==> config.mk <==
export PLATFORM = ihp-sg13g2
export DESIGN_NAME = mem_req_issue_flat
export DESIGN_NICKNAME = d
export VERILOG_FILES = /design/src/rtl/mem_req_issue_if.sv /design/src/rtl/mem_req_issue.sv /design/src/flat_wrapper.sv
export SDC_FILE = /design/constraint.sdc
export NUM_CORES = 1
export LEC_CHECK = 0
export BUFFER_PORTS_ARGS = -buffer_cell sg13g2_buf_2
export CORE_UTILIZATION = 40
export CTS_CLUSTER_SIZE = 5
export DETAILED_ROUTE_END_ITERATION = 6
export HOLD_SLACK_MARGIN = 0.1
export SLEW_MARGIN = 20
export SYNTH_ARGS = -nofsm -noshare
export SYNTH_HDL_FRONTEND = slang
export SYNTH_SLANG_ARGS = --single-unit
export TNS_END_PERCENT = 30
==> constraint.sdc <==
create_clock -name clk_i -period 6.5 [get_ports clk_i]
set_clock_uncertainty 0.2 [all_clocks]
set_input_delay 1.3 -clock clk_i [delete_from_list [all_inputs] [get_ports clk_i]]
set_output_delay 1.3 -clock clk_i [all_outputs]
set_load 0.1 [all_outputs]
==> src/rtl/mem_req_issue_if.sv <==
// Warp-op, splitter-request, completion and status signals of the memory issue stage.
// The slave modport is the issue stage's view; master is the surrounding logic's view.
`timescale 1ns/1ps
interface mem_req_issue_if #(
  parameter int NumRequests      = 4,
  parameter int AddressWidth     = 8,
  parameter int CommonReqIdWidth = 8,
  parameter int NumIds           = 16,
  parameter int TagWidth         = 5
);
  localparam int CntW = $clog2(NumIds + 1);

  logic                                 warp_valid_i;
  logic                                 warp_ready_o;
  logic                                 warp_we_i;
  logic [TagWidth-1:0]                  warp_tag_i;
  logic [NumRequests-1:0]               warp_mask_i;
  logic [NumRequests*AddressWidth-1:0]  warp_base_i;
  logic [AddressWidth-1:0]              warp_imm_i;
  logic [31:0]                          warp_wdata_i;
  logic [31:0]                          warp_width_i;
  logic                                 req_valid_o;
  logic                                 req_ready_i;
  logic                                 req_we_o;
  logic [CommonReqIdWidth-1:0]          req_id_o;
  logic [NumRequests-1:0]               req_addr_valid_o;
  logic [NumRequests*AddressWidth-1:0]  req_addr_o;
  logic [31:0]                          req_wdata_o;
  logic [31:0]                          req_width_o;
  logic                                 done_valid_i;
  logic [CommonReqIdWidth-1:0]          done_id_i;
  logic                                 done_tag_valid_o;
  logic [TagWidth-1:0]                  done_tag_o;
  logic [CntW-1:0]                      outstanding_o;
  logic                                 error_o;

  modport slave (
    input  warp_valid_i, warp_we_i, warp_tag_i, warp_mask_i, warp_base_i, warp_imm_i,
           warp_wdata_i, warp_width_i, req_ready_i, done_valid_i, done_id_i,
    output warp_ready_o, req_valid_o, req_we_o, req_id_o, req_addr_valid_o, req_addr_o,
           req_wdata_o, req_width_o, done_tag_valid_o, done_tag_o, outstanding_o, error_o
  );

  modport master (
    output warp_valid_i, warp_we_i, warp_tag_i, warp_mask_i, warp_base_i, warp_imm_i,
           warp_wdata_i, warp_width_i, req_ready_i, done_valid_i, done_id_i,
    input  warp_ready_o, req_valid_o, req_we_o, req_id_o, req_addr_valid_o, req_addr_o,
           req_wdata_o, req_width_o, done_tag_valid_o, done_tag_o, outstanding_o, error_o
  );
endinterface

==> src/rtl/mem_req_issue.sv <==
// Warp memory-op issue: per-thread address add, request-ID allocation from a free pool, tag return on completion.
// One-cycle registered output with full throughput; stalls while the output is blocked or no ID is free.
`timescale 1ns/1ps
module mem_req_issue #(
  parameter int NumRequests      = 4,
  parameter int AddressWidth     = 8,
  parameter int CommonReqIdWidth = 8,
  parameter int NumIds           = 16,
  parameter int TagWidth         = 5
) (
  input  logic             clk_i,
  input  logic             rst_i,
  mem_req_issue_if.slave   bus
);
  localparam int IdW  = CommonReqIdWidth;
  localparam int AW   = AddressWidth;
  localparam int CntW = $clog2(NumIds + 1);

  logic [NumIds-1:0]            busy_q, busy_d;
  logic [TagWidth-1:0]          tag_q [NumIds];
  logic [TagWidth-1:0]          tag_d [NumIds];
  logic [CntW-1:0]              cnt_q, cnt_d;
  logic                         req_valid_q, req_valid_d;
  logic                         req_we_q, req_we_d;
  logic [IdW-1:0]               req_id_q, req_id_d;
  logic [NumRequests-1:0]       req_mask_q, req_mask_d;
  logic [NumRequests*AW-1:0]    req_addr_q, req_addr_d;
  logic [31:0]                  req_wdata_q, req_wdata_d;
  logic [31:0]                  req_width_q, req_width_d;
  logic                         done_tag_valid_q, done_tag_valid_d;
  logic [TagWidth-1:0]          done_tag_q, done_tag_d;
  logic                         error_q, error_d;

  logic                         any_free, warp_ready, accept, alloc, done_hit;
  logic [IdW-1:0]               alloc_id;
  logic [NumIds-1:0]            alloc_oh, done_oh;
  logic [TagWidth-1:0]          done_tag_rd;
  logic [NumRequests*AW-1:0]    addr_sum;

  always_comb begin
    alloc_id = '0;
    // Descending scan: the last free index written is the lowest one.
    for (int i = NumIds - 1; i >= 0; i--) begin
      if (!busy_q[i]) alloc_id = IdW'(i);
    end
    any_free   = |(~busy_q);
    warp_ready = !rst_i && (!req_valid_q || bus.req_ready_i) && (any_free || (bus.warp_mask_i == '0));
    accept     = bus.warp_valid_i && warp_ready;
    alloc      = accept && (bus.warp_mask_i != '0);

    alloc_oh    = '0;
    done_oh     = '0;
    done_hit    = 1'b0;
    done_tag_rd = '0;
    for (int i = 0; i < NumIds; i++) begin
      alloc_oh[i] = alloc && (alloc_id == IdW'(i));
      if (bus.done_valid_i && (bus.done_id_i == IdW'(i)) && busy_q[i]) begin
        done_oh[i]  = 1'b1;
        done_hit    = 1'b1;
        done_tag_rd = tag_q[i];
      end
    end

    for (int i = 0; i < NumRequests; i++) begin
      addr_sum[i*AW +: AW] = bus.warp_base_i[i*AW +: AW] + bus.warp_imm_i;
    end
  end

  always_comb begin
    // Allocation uses the registered bitmap, so a same-cycle free is seen next cycle.
    busy_d = (busy_q | alloc_oh) & ~done_oh;
    cnt_d  = cnt_q + CntW'(alloc) - CntW'(done_hit);
    for (int i = 0; i < NumIds; i++) begin
      tag_d[i] = alloc_oh[i] ? bus.warp_tag_i : tag_q[i];
    end

    req_valid_d = req_valid_q;
    req_we_d    = req_we_q;
    req_id_d    = req_id_q;
    req_mask_d  = req_mask_q;
    req_addr_d  = req_addr_q;
    req_wdata_d = req_wdata_q;
    req_width_d = req_width_q;
    if (accept) begin
      req_valid_d = alloc;
    end else if (bus.req_ready_i) begin
      req_valid_d = 1'b0;
    end
    if (alloc) begin
      req_we_d    = bus.warp_we_i;
      req_id_d    = alloc_id;
      req_mask_d  = bus.warp_mask_i;
      req_addr_d  = addr_sum;
      req_wdata_d = bus.warp_wdata_i;
      req_width_d = bus.warp_width_i;
    end

    done_tag_valid_d = done_hit;
    done_tag_d       = done_tag_rd;
    error_d          = bus.done_valid_i && !done_hit;
  end

  always_ff @(posedge clk_i or posedge rst_i) begin
    if (rst_i) begin
      busy_q           <= '0;
      cnt_q            <= '0;
      for (int i = 0; i < NumIds; i++) tag_q[i] <= '0;
      req_valid_q      <= 1'b0;
      req_we_q         <= 1'b0;
      req_id_q         <= '0;
      req_mask_q       <= '0;
      req_addr_q       <= '0;
      req_wdata_q      <= '0;
      req_width_q      <= '0;
      done_tag_valid_q <= 1'b0;
      done_tag_q       <= '0;
      error_q          <= 1'b0;
    end else begin
      busy_q           <= busy_d;
      cnt_q            <= cnt_d;
      for (int i = 0; i < NumIds; i++) tag_q[i] <= tag_d[i];
      req_valid_q      <= req_valid_d;
      req_we_q         <= req_we_d;
      req_id_q         <= req_id_d;
      req_mask_q       <= req_mask_d;
      req_addr_q       <= req_addr_d;
      req_wdata_q      <= req_wdata_d;
      req_width_q      <= req_width_d;
      done_tag_valid_q <= done_tag_valid_d;
      done_tag_q       <= done_tag_d;
      error_q          <= error_d;
    end
  end

  assign bus.warp_ready_o     = warp_ready;
  assign bus.req_valid_o      = req_valid_q;
  assign bus.req_we_o         = req_we_q;
  assign bus.req_id_o         = req_id_q;
  assign bus.req_addr_valid_o = req_mask_q;
  assign bus.req_addr_o       = req_addr_q;
  assign bus.req_wdata_o      = req_wdata_q;
  assign bus.req_width_o      = req_width_q;
  assign bus.done_tag_valid_o = done_tag_valid_q;
  assign bus.done_tag_o       = done_tag_q;
  assign bus.outstanding_o    = cnt_q;
  assign bus.error_o          = error_q;
endmodule

==> src/flat_wrapper.sv <==
// flat-port wrapper written by rule: the top's interface ports become plain ports
module mem_req_issue_flat 
#(
  parameter int NumRequests      = 4,
  parameter int AddressWidth     = 8,
  parameter int CommonReqIdWidth = 8,
  parameter int NumIds           = 16,
  parameter int TagWidth         = 5
)
  (clk_i, rst_i, bus_warp_valid_i, bus_warp_we_i, bus_warp_tag_i, bus_warp_mask_i, bus_warp_base_i, bus_warp_imm_i, bus_warp_wdata_i, bus_warp_width_i, bus_req_ready_i, bus_done_valid_i, bus_done_id_i, bus_warp_ready_o, bus_req_valid_o, bus_req_we_o, bus_req_id_o, bus_req_addr_valid_o, bus_req_addr_o, bus_req_wdata_o, bus_req_width_o, bus_done_tag_valid_o, bus_done_tag_o, bus_outstanding_o, bus_error_o);
  mem_req_issue_if #(.NumRequests(NumRequests), .AddressWidth(AddressWidth), .CommonReqIdWidth(CommonReqIdWidth), .NumIds(NumIds), .TagWidth(TagWidth)) bus_i ();
  input  logic clk_i;
  input  logic rst_i;
  input wire logic [$bits(bus_i.warp_valid_i)-1:0] bus_warp_valid_i;
  input wire logic [$bits(bus_i.warp_we_i)-1:0] bus_warp_we_i;
  input wire logic [$bits(bus_i.warp_tag_i)-1:0] bus_warp_tag_i;
  input wire logic [$bits(bus_i.warp_mask_i)-1:0] bus_warp_mask_i;
  input wire logic [$bits(bus_i.warp_base_i)-1:0] bus_warp_base_i;
  input wire logic [$bits(bus_i.warp_imm_i)-1:0] bus_warp_imm_i;
  input wire logic [$bits(bus_i.warp_wdata_i)-1:0] bus_warp_wdata_i;
  input wire logic [$bits(bus_i.warp_width_i)-1:0] bus_warp_width_i;
  input wire logic [$bits(bus_i.req_ready_i)-1:0] bus_req_ready_i;
  input wire logic [$bits(bus_i.done_valid_i)-1:0] bus_done_valid_i;
  input wire logic [$bits(bus_i.done_id_i)-1:0] bus_done_id_i;
  output wire logic [$bits(bus_i.warp_ready_o)-1:0] bus_warp_ready_o;
  output wire logic [$bits(bus_i.req_valid_o)-1:0] bus_req_valid_o;
  output wire logic [$bits(bus_i.req_we_o)-1:0] bus_req_we_o;
  output wire logic [$bits(bus_i.req_id_o)-1:0] bus_req_id_o;
  output wire logic [$bits(bus_i.req_addr_valid_o)-1:0] bus_req_addr_valid_o;
  output wire logic [$bits(bus_i.req_addr_o)-1:0] bus_req_addr_o;
  output wire logic [$bits(bus_i.req_wdata_o)-1:0] bus_req_wdata_o;
  output wire logic [$bits(bus_i.req_width_o)-1:0] bus_req_width_o;
  output wire logic [$bits(bus_i.done_tag_valid_o)-1:0] bus_done_tag_valid_o;
  output wire logic [$bits(bus_i.done_tag_o)-1:0] bus_done_tag_o;
  output wire logic [$bits(bus_i.outstanding_o)-1:0] bus_outstanding_o;
  output wire logic [$bits(bus_i.error_o)-1:0] bus_error_o;
  assign bus_i.warp_valid_i = bus_warp_valid_i;
  assign bus_i.warp_we_i = bus_warp_we_i;
  assign bus_i.warp_tag_i = bus_warp_tag_i;
  assign bus_i.warp_mask_i = bus_warp_mask_i;
  assign bus_i.warp_base_i = bus_warp_base_i;
  assign bus_i.warp_imm_i = bus_warp_imm_i;
  assign bus_i.warp_wdata_i = bus_warp_wdata_i;
  assign bus_i.warp_width_i = bus_warp_width_i;
  assign bus_i.req_ready_i = bus_req_ready_i;
  assign bus_i.done_valid_i = bus_done_valid_i;
  assign bus_i.done_id_i = bus_done_id_i;
  assign bus_warp_ready_o = bus_i.warp_ready_o;
  assign bus_req_valid_o = bus_i.req_valid_o;
  assign bus_req_we_o = bus_i.req_we_o;
  assign bus_req_id_o = bus_i.req_id_o;
  assign bus_req_addr_valid_o = bus_i.req_addr_valid_o;
  assign bus_req_addr_o = bus_i.req_addr_o;
  assign bus_req_wdata_o = bus_i.req_wdata_o;
  assign bus_req_width_o = bus_i.req_width_o;
  assign bus_done_tag_valid_o = bus_i.done_tag_valid_o;
  assign bus_done_tag_o = bus_i.done_tag_o;
  assign bus_outstanding_o = bus_i.outstanding_o;
  assign bus_error_o = bus_i.error_o;
  mem_req_issue #(.NumRequests(NumRequests), .AddressWidth(AddressWidth), .CommonReqIdWidth(CommonReqIdWidth), .NumIds(NumIds), .TagWidth(TagWidth)) u_core (.clk_i(clk_i), .rst_i(rst_i), .bus(bus_i));
endmodule
Word level (Yosys, flattened, before mapping)
Index checks and enable logic that the tools add are counted.
W data, S select, Z words.
{ "word_totals": {"reg_bits": 218, "output_inout_bits": 123, "wordCells": 197, "inputBits": 127} }
{ "classes": {"eq_ne": 30, "n_bitwise": 4, "mux": 65, "n_reduce_logical": 64, "n_addsub": 6} }
{ "ops": {"columns": ["operator", "count"], "rows": [
  ["$mux W5", 16],
  ["$eq A8 B4 Y1 const B", 8],
  ["$mux W4", 16],
  ["$logic_and A1 B1 Y1", 53],
  ["$mux W1", 33],
  ["$add A8 B8 Y8", 4],
  ["$eq A4 B4 Y1 const B", 8],
  ["$eq A8 B3 Y1 const B", 4],
  ["$not A16 Y16", 2],
  ["$and A16 B16 Y16", 1],
  ["$eq A4 B3 Y1 const B", 4],
  ["$eq A8 B2 Y1 const B", 2],
  ["$logic_not A8 Y1", 2],
  ["$or A16 B16 Y16", 1],
  ["$reduce_or A16 Y1", 1],
  ["$eq A4 B2 Y1 const B", 2],
  ["$eq A8 B1 Y1 const B", 1],
  ["$add A5 B1 Y5", 1],
  ["$sub A5 B1 Y5", 1],
  ["$eq A4 B1 Y1 const B", 1],
  ["$logic_not A4 Y1", 1],
  ["$reduce_bool A4 Y1", 1],
  ["$logic_not A1 Y1", 3],
  ["$logic_or A1 B1 Y1", 2],
  ["$reduce_bool A2 Y1", 1]
]} }

Longest topological paths before layout
Gate-level depths: netlist of run 1.
{ "depth": {"word_depth": 21, "mapped_depth": 10, "mapped_depth_nobuf": 7} }

Least setup slack after synthesis of run 1
No wires, ideal clock.
{ "synth_timing": {"path_type": "input to output", "startpoint": "input port rst_i", "endpoint": "output port bus_warp_ready_o", "setup_slack_ns": -0.794, "t_arrival_ns": 5.794, "path_buffers": 0, "cell_stages": 3, "cell_sequence": "inv_1 nand2_1 a21oi_1"} }
{ "synth_via": {"elab_chain_len": 3} }
{ "synth_lines": {"columns": ["item", "line", "text"], "rows": [
  ["from (decl)", "flat_wrapper.sv:13", "input logic rst_i;"],
  ["$logic_not A1 Y1", "mem_req_issue.sv:47", "warp_ready = !rst_i && (!req_valid_q || bus.req_ready_i) && (any_free || (bus.warp_mask_i == '0));"],
  ["$logic_and A1 B1 Y1 (2 in a row)", "mem_req_issue.sv:47", null],
  ["to (decl)", "flat_wrapper.sv:25", "output wire logic [$bits(bus_i.warp_ready_o)-1:0] bus_warp_ready_o;"]
]} }
Every way passes these cells.

Worst setup path after layout of run 1
{ "layout_timing": {"startpoint": "input port bus_warp_mask_i[3]", "endpoint": "output port bus_warp_ready_o"} }
{ "layout_via": {"elab_chain_len": 3} }
{ "layout_lines": {"columns": ["item", "line", "text"], "rows": [
  ["from (decl)", "flat_wrapper.sv:17", "input wire logic [$bits(bus_i.warp_mask_i)-1:0] bus_warp_mask_i;"],
  ["$logic_not A4 Y1", "mem_req_issue.sv:47", null],
  ["$logic_or A1 B1 Y1", "mem_req_issue.sv:47", null],
  ["$logic_and A1 B1 Y1", "mem_req_issue.sv:47", null]
]} }
Every way passes these cells.

==> impl_metrics.ini, run 1 <==
[layout]
syn_to_final_growth_pct = 25.3
final_common_cell = buf_2
final_cell_mix = buf_2, dfrbpq_1, mux2_1
final_util_pct = 50.7
nets = 1492
drive_above_1_share_pct = 22.9
n_antenna_cell = 0

[setup_path]
cpMostUsedCell = buf_2
slowest_stage = buf_2
crit_required_ps = 5000
critPathBufInv = 2
cp_max_fo = 3
slowest_delay_ps = 270
crit_type = in2out
crit_family = buffers and inverters
worstRegToRegCells = 9
crit_chain = buf_2 -> or4_1 -> a21oi_1 -> buf_2
start_kind = input pin
worst_setup_path_end_kind = output port
critPathArrivalTime_ps = 2010
cp.depth = 4

[yosys]
ys_types = 35
synth.top_cell.area_share_pct = 53.5
synth_warnings = 1
synth_largest_area_cell = dfrbpq_1
seq_area_frac_synth_pct = 53.5
syn_avg_cell_area_sq_um = 19.0
synth_flop_cell = dfrbpq_1
netlist_area_sq_um = 19600
synthCells = 1034
synth_seq_cells = 214
ys_top_cells_by_area = dfrbpq_1, mux2_1, xnor2_1

[global_routing]
grtUsagemetal3_pct = 15.7
grt_max_degree = 9
grt-ovfl-total = 0
grt_use_metal4_pct = 0.211
antenna_found_initial = 0
grt_first_pass_wirelength_microns = 66400
grt_pass1_vias = 9146
grtUsagemetal2_pct = 19.7
grt.busiest_layer = Metal2
grt_usage_pct = 8.81

[timing]
fin_hold_ws_ps = 103
hold_viol_final = 0
setup_violations = 0
tns_ps = 0
drv_slew = 0
rsz0062_at_grt = false
drv_fanout = 0
relSlewSlack_pct = 78.0
period_needed_ps = 3510
fmax_mhz = 285
tightest_slew_ps = 553
period_share_pct = 54.0

[placed_design]
port_buffers = 245
hpwl_microns = 35400
gp_congestion = 0.588

[clock_network]
cts_resized = 0
clock_sinks = 214
cts_buffer_depth = 3
ctsHoldBuffers = 26
cts_tree = done
cts_buffers = 52
h-tree-depth = 3
clock_latency_ps = 310
clkTransAtPathRegs_ps = 20
root_buffer = buf_8
cts_setup_buffers = 0

[routing]
vias = 8650
first_pass_iters = 5
dr.first_iter.drc_count = 478
wl_per_cell_microns = 32.7
ant_nets = 0
via_per_inst = 6.32
finalWirelength_microns = 44800
drc = 0

[worst_hold_path]
hold_path.class = reg2reg
hold_depth = 2

[status]
status = complete, no violations

[floorplan]
start_util_pct = 40.5
fp.dieW_microns = 256
tap_cells = 0
rows = 58
core_sq_um = 48400
die_y_microns = 256
ioPinCount = 250
die_area_sq_um = 65700

[power_and_ir_drop]
power.density_nw_per_um2 = 214
p_leak_nw = 1680
ir_drop_mv = 3.80

[flow_run]
drv_cap = 0
[cell type report]
type | instances | area [sq um]
Fill cell | 2671 | 23900
Sequential cell | 214 | 10500
Multi-Input combinational cell | 694 | 8130
Timing Repair Buffer | 365 | 3330
Clock buffer | 57 | 2390
Inverter | 34 | 187
Tie cell | 4 | 29.0
Clock inverter | 1 | 5.44
[per-stage QoR]
stage          cells  setup slack (ps)  power [W]  area (sq um)
2_1_floorplan   1037              1010    0.00328         19600
3_3_place_gp    1285              2960    0.00356         21700
3_5_place_dp    1285              2870    0.00357         21700
4_1_cts         1369              2960    0.00526         24600
5_1_grt         1369              2900    0.00540         24600
6_report        1369              2990    0.00525         24600
[routing by layer]
metal / wire (microns) / part of all wire, %
Metal2: 21100 / 47
Metal3: 22200 / 50
Metal4: 1400 / 3.1
Metal5: 31 / 0.069
[synth_stat cells (all sizes together) (14+ instances only)]
| master | number |
|---|---|
| dfrbpq | 214 |
| nand3 | 40 |
| o21ai | 81 |
| nor3 | 18 |
| a22oi | 31 |
| inv | 34 |
| mux2 | 154 |
| buf | 91 |
| and2 | 19 |
| nand2 | 91 |
| nor2 | 58 |
| xnor2 | 55 |
| a221oi | 14 |
| a21oi | 42 |
| nand2b | 16 |
| nor2b | 14 |
[where the power goes]
group	switching [W]	internal (W)
logic	0.000864	0.000393
clock network	0.000468	0.00117
registers	0.000148	0.00221
[kinds of logic (layout without fill, tap and decap cells)]
family / count (synthesis) / count (layout) / synth area share (%)
buffers and inverters: 125 / 457 / 5.02
xor gates and xnor gates: 64 / 64 / 4.74
and+or+nand+nor: 301 / 301 / 13.3
DFF: 214 / 214 / 53.5
muxes: 156 / 156 / 14.7
AOI/OAI and AO/OA: 173 / 173 / 8.77
other: 1 / 4 / 0.0370
[state kept, by name, summed over array words and instances (netlist names)]
register	flops
u_core.tag_q	80
u_core.bus.req_addr_o	32
u_core.bus.req_wdata_o	32
u_core.bus.req_width_o	32
u_core.busy_q	16
u_core.bus.done_tag_o	5
u_core.bus.outstanding_o	5
u_core.bus.req_addr_valid_o	4
u_core.bus.req_id_o	4
u_core.bus.done_tag_valid_o	1
u_core.bus.error_o	1
u_core.bus.req_valid_o	1
u_core.bus.req_we_o	1
[worst reg2reg max path: cells and delay by family, from the launching register on]
kind / cells / stage delay, ps
and+or+nand+nor: 4 / 960
buffers and inverters: 4 / 780
DFF: 1 / 300
muxes: 1 / 190
[path summary, 6_finish.rpt]
kind	start	end	slack, ps
min in group asynchronous	rst_i	u_core.bus.req_wdata_o[6]$_DFFE_PP0P_	1060
max	bus_warp_mask_i[3]	bus_warp_ready_o	2990
min reg2reg	u_core.bus.req_addr_o[26]$_DFFE_PP0P_	u_core.bus.req_addr_o[26]$_DFFE_PP0P_	100
max in group asynchronous	rst_i	u_core.bus.req_width_o[15]$_DFFE_PP0P_	3340
min	u_core.bus.req_addr_o[26]$_DFFE_PP0P_	u_core.bus.req_addr_o[26]$_DFFE_PP0P_	100
max reg2reg	u_core.busy_q[5]$_DFF_PP0_	u_core.bus.req_width_o[2]$_DFFE_PP0P_	3960
Power figures use the tool's default switching activity.
==> run 2: changes to the inputs <==
- clock period: 6.5 -> 2.85 ns (I/O delays scaled with it)
==> impl_metrics.ini, run 2 (same netlist as run 1, synthesis figures left out) <==
[status]
status = complete, no violations

[routing]
ant_nets = 0
vias = 8680
via_per_inst = 6.31
wl_per_cell_microns = 32.5
finalWirelength_microns = 44700
dr.first_iter.drc_count = 454
first_pass_iters = 5
drc = 0

[timing]
period_share_pct = 82.4
drv_slew = 0
rsz0062_at_grt = false
tns_ps = 0
drv_fanout = 0
hold_viol_final = 0
relSlewSlack_pct = 78.0
fmax_mhz = 426
tightest_slew_ps = 553
setup_violations = 0
period_needed_ps = 2350
worst_slack_ps = 503

[setup_path]
start_kind = flip-flop
crit_type = reg2out
crit_required_ps = 2080
worstRegToRegCells = 7
worst_setup_path_end_kind = output port
cp_max_fo = 6
worstReg2RegStart = u_core.busy_q[3]$_DFF_PP0_
critPathArrivalTime_ps = 1580
r2r_setup_slack_ps = 550
r2r_end = u_core.tag_q[38]$_DFFE_PP0P_

[floorplan]
die_area_sq_um = 65700
rows = 58
start_util_pct = 40.5
ioPinCount = 250
tap_cells = 0
fp.dieW_microns = 256
die_y_microns = 256
core_sq_um = 48400

[layout]
drive_above_1_share_pct = 22.9
final_cell_mix = buf_2, dfrbpq_1, mux2_1
nets = 1499
final_common_cell = buf_2
final_cells = 1376
largest_register = u_core.tag_q
largest_register_ff_count = 80
n_antenna_cell = 0
stdcell_area_sq_um = 24600
syn_to_final_growth_pct = 25.4

[placed_design]
gp_congestion = 0.584
place_area_sq_um = 21800
port_buffers = 245
hpwl_microns = 35300
dp.cells = 1297
place_ws_ps = 309

[global_routing]
grtUsagemetal2_pct = 20.5
grt-ovfl-total = 0
grt_max_degree = 9
grt_usage_pct = 8.86
antenna_found_initial = 0
grtUsagemetal3_pct = 15.4
grt.busiest_layer = Metal2
grt_pass1_vias = 9387
grt_first_pass_wirelength_microns = 67400
grt_use_metal4_pct = 0.0858

[clock_network]
clkTransAtPathRegs_ps = 20
h-tree-depth = 3
clock_latency_ps = 310
cts_buffer_depth = 3
cts_resized = 0
cts_buffers = 52
cts_tree = done
root_buffer = buf_8
clock_sinks = 214
cts_setup_buffers = 0

[power_and_ir_drop]
p_leak_nw = 1680
power.density_nw_per_um2 = 487
ir_drop_mv = 5.84

[worst_hold_path]
hold_path.class = reg2reg
hold_start = u_core.bus.req_addr_o[4]$_DFFE_PP0P_
hold_path_end = u_core.bus.req_addr_o[4]$_DFFE_PP0P_
hold_depth = 2

[flow_run]
drv_cap = 0
## run 2: changes by cell type in the layout (fill, tap and decap cells not counted)
cell           previous run  this run
buf_1                    94       104
buf_2                   245       247
inv_8                     0         1
dlygate4sd3_1            26        21
inv_2                     1         0
## run 2: final cells by class
class,instances,area [sq um]
timing repair buffer,372,3340
multi-input combinational,694,8130
clock buffer,57,2390
fill,2683,23800
inverter,34,198
tie,4,29.0
clock inverter,1,5.44
sequential,214,10500
## run 2: how the worst max path moves through the flow
stage                                    start                                     to  depth (start not counted)
floorplan                                rst_i                       bus_warp_ready_o                          3
global route        u_core.busy_q[5]$_DFF_PP0_                       bus_warp_ready_o                          5
global placement              bus_done_id_i[6]  u_core.bus.outstanding_o[1]$_DFF_PP0_                          9
detailed placement            bus_done_id_i[6]  u_core.bus.outstanding_o[1]$_DFF_PP0_                          9
finish              u_core.busy_q[3]$_DFF_PP0_                       bus_warp_ready_o                          6
CTS                 u_core.busy_q[5]$_DFF_PP0_                       bus_warp_ready_o                          5
## run 2: critical path: stages, from the launching register on
cell,delay (ps)
dfrbpq_1,210
buf_1,170
nand4_1,240
or2_2,210
nor2_1,110
a21oi_1,110
buf_2,220
## run 2: repair_timing
action	in CTS	in global routing
hold buffers	21	0
endpoints found under the setup margin	0	0
hold endpoints to repair	21	0
## run 2: metrics by stage
| step | utilization, % | power (W) | hold slack, ps |
|---|---|---|---|
| floorplan | - | 0.00746 | 80.4 |
| global placement | 45.1 | 0.00811 | 70.8 |
| detailed placement | 45.1 | 0.00814 | 71.9 |
| CTS | 50.8 | 0.0120 | 103 |
| global route | 50.8 | 0.0123 | 111 |
| finish | 50.8 | 0.0120 | 97.7 |
## run 2: report_power, final
group	internal [W]	switching, W
sequential	0.00504	0.000325
clock	0.00266	0.00108
combinational	0.000886	0.00197
## run 2: per-layer routing
metal	vias up	routed length [microns]
Metal1	4428	-
Metal2	4092	22200
Metal3	160	21500
Metal4	0	1040
Metal5	-	0
==> run 3: changes to the inputs <==
- clock period: 2.85 -> 2.3 ns (I/O delays scaled with it)
==> impl_metrics.ini, run 3 (same netlist as run 1, synthesis figures left out) <==
[layout]
final_util_pct = 51.6
nets = 1532
largest_register_ff_count = 80
largest_register = u_core.tag_q
register_area_sq_um = 10500
final_cell_mix = buf_2, dfrbpq_1, mux2_1
n_antenna_cell = 0
stdcell_area_sq_um = 25000
syn_to_final_growth_pct = 27.4
fill_cells = 2689
multi_input_area_sq_um = 8130
final_common_cell = buf_2
final_cells = 1409
drive_above_1_share_pct = 23.3

[timing]
rsz0062_at_grt = false
tightest_slew_ps = 563
tns_ps = 0
relSlewSlack_pct = 77.6
setup_violations = 0
drv_slew = 0
hold_viol_final = 0
period_needed_ps = 2180
period_share_pct = 94.8
drv_fanout = 0
fmax_mhz = 459

[global_routing]
grtUsagemetal2_pct = 22.3
antenna_found_initial = 0
grt_use_metal4_pct = 0.508
grt_first_pass_wirelength_microns = 69000
grt_usage_pct = 9.10
grtUsagemetal3_pct = 14.4
grt.busiest_layer = Metal2
grt_pass1_vias = 9287
grt_max_degree = 9
grt-ovfl-total = 0

[setup_path]
crit_type = reg2out
critPathBufInv = 1
worstRegToRegCells = 6
start_kind = flip-flop
crit_family = simple AND/OR/NAND/NOR gates
critPathArrivalTime_ps = 1520
worst_setup_path_end_kind = output port
crit_chain = nand4_1 -> or2_2 -> nor2_1 -> a21oi_2 -> buf_2
slowest_stage = nand4_1
r2r_end = u_core.tag_q[4]$_DFFE_PP0P_
crit_required_ps = 1640
slowest_delay_ps = 280
worstReg2RegStart = u_core.busy_q[2]$_DFF_PP0_
r2r_setup_slack_ps = 330
cp_max_fo = 8

[floorplan]
fp.dieW_microns = 256
die_area_sq_um = 65700
core_sq_um = 48400
rows = 58
die_y_microns = 256
tap_cells = 0
ioPinCount = 250
start_util_pct = 40.5

[clock_network]
clkTransAtPathRegs_ps = 20
cts_tree = done
clock_sinks = 214
h-tree-depth = 3
cts_buffer_depth = 3
cts_resized = 0
root_buffer = buf_8
clock_latency_ps = 320
cts_buffers = 52

[worst_hold_path]
hold_path_end = u_core.bus.req_addr_o[28]$_DFFE_PP0P_
hold_depth = 2
hold_start = u_core.bus.req_addr_o[28]$_DFFE_PP0P_
hold_path.class = reg2reg

[flow_run]
drv_cap = 0

[placed_design]
place_area_sq_um = 22100
dp.cells = 1318
port_buffers = 245
gp_congestion = 0.555
hpwl_microns = 36500

[routing]
via_per_inst = 6.39
ant_nets = 0
wl_per_cell_microns = 32.8
finalWirelength_microns = 46300
first_pass_iters = 5
vias = 9008
drc = 0
dr.first_iter.drc_count = 565

[power_and_ir_drop]
ir_drop_mv = 8.54
p_leak_nw = 1650
power.density_nw_per_um2 = 596

[status]
status = complete, no violations
-- run 3: changes by cell type in the layout (fill, tap and decap cells not counted) --
cell / change
a21oi_1: -1
a21oi_2: +1
buf_1: +9
buf_2: +11
buf_4: +1
buf_8: +1
dlygate4sd3_1: +11
inv_16: +1
inv_8: -1
-- run 3: timing repair --
action / CTS / global route
endpoints found under the hold margin: 23 / 9
setup buffers: 0 / 1
setup endpoints to repair: 0 / 1
hold buffers: 23 / 9
-- run 3: metrics by stage --
step           setup WS [ps]  hold WS (ps)  power [W]
3_5_place_dp            70.7          75.6     0.0101
2_1_floorplan            238          80.4    0.00925
3_3_place_gp             144          71.4     0.0101
5_1_grt                 20.2           101     0.0153
4_1_cts                 51.5           101     0.0149
6_report                 119          94.1     0.0149
-- run 3: area by class of cell --
type / instances / share of cell area (%)
clock buffer: 57 / 9.57
sequential: 214 / 42.0
tie: 4 / 0.116
timing repair buffer: 405 / 14.9
multi-input combinational: 694 / 32.6
inverter: 34 / 0.857
clock inverter: 1 / 0.0218
-- run 3: worst reg2reg max path, stage by stage (launching register included) --
cell      delay (ps)
dfrbpq_1         270
nand4_1          280
nor2b_1          100
nand4_1          230
nand2b_1         150
nor4_2           350
mux2_2           270
-- run 3: layer usage --
layer   wire (microns)  up-vias  share of wire, %
Metal5              23        -             0.050
Metal4            1810        4               3.9
Metal3           20800      219                45
Metal2           23700     4283                51
Metal1               -     4502                 -
-- run 3: power by group --
part	internal [W]	switching (W)	total [W]
combinational	0.00114	0.00249	0.00362
sequential	0.00624	0.000393	0.00663
clock	0.00329	0.00134	0.00463
-- run 3: worst max path at each step --
stage                     cells past startpoint                                    end                       start
final                                         5                       bus_warp_ready_o  u_core.busy_q[2]$_DFF_PP0_
after global routing                          5                       bus_warp_ready_o  u_core.busy_q[2]$_DFF_PP0_
after CTS                                     5                       bus_warp_ready_o  u_core.busy_q[5]$_DFF_PP0_
after detailed placement                     10  u_core.bus.outstanding_o[2]$_DFF_PP0_            bus_done_id_i[6]
after global placement                       10  u_core.bus.outstanding_o[2]$_DFF_PP0_            bus_done_id_i[6]
after floorplan                               9  u_core.bus.req_wdata_o[0]$_DFFE_PP0P_                       rst_i
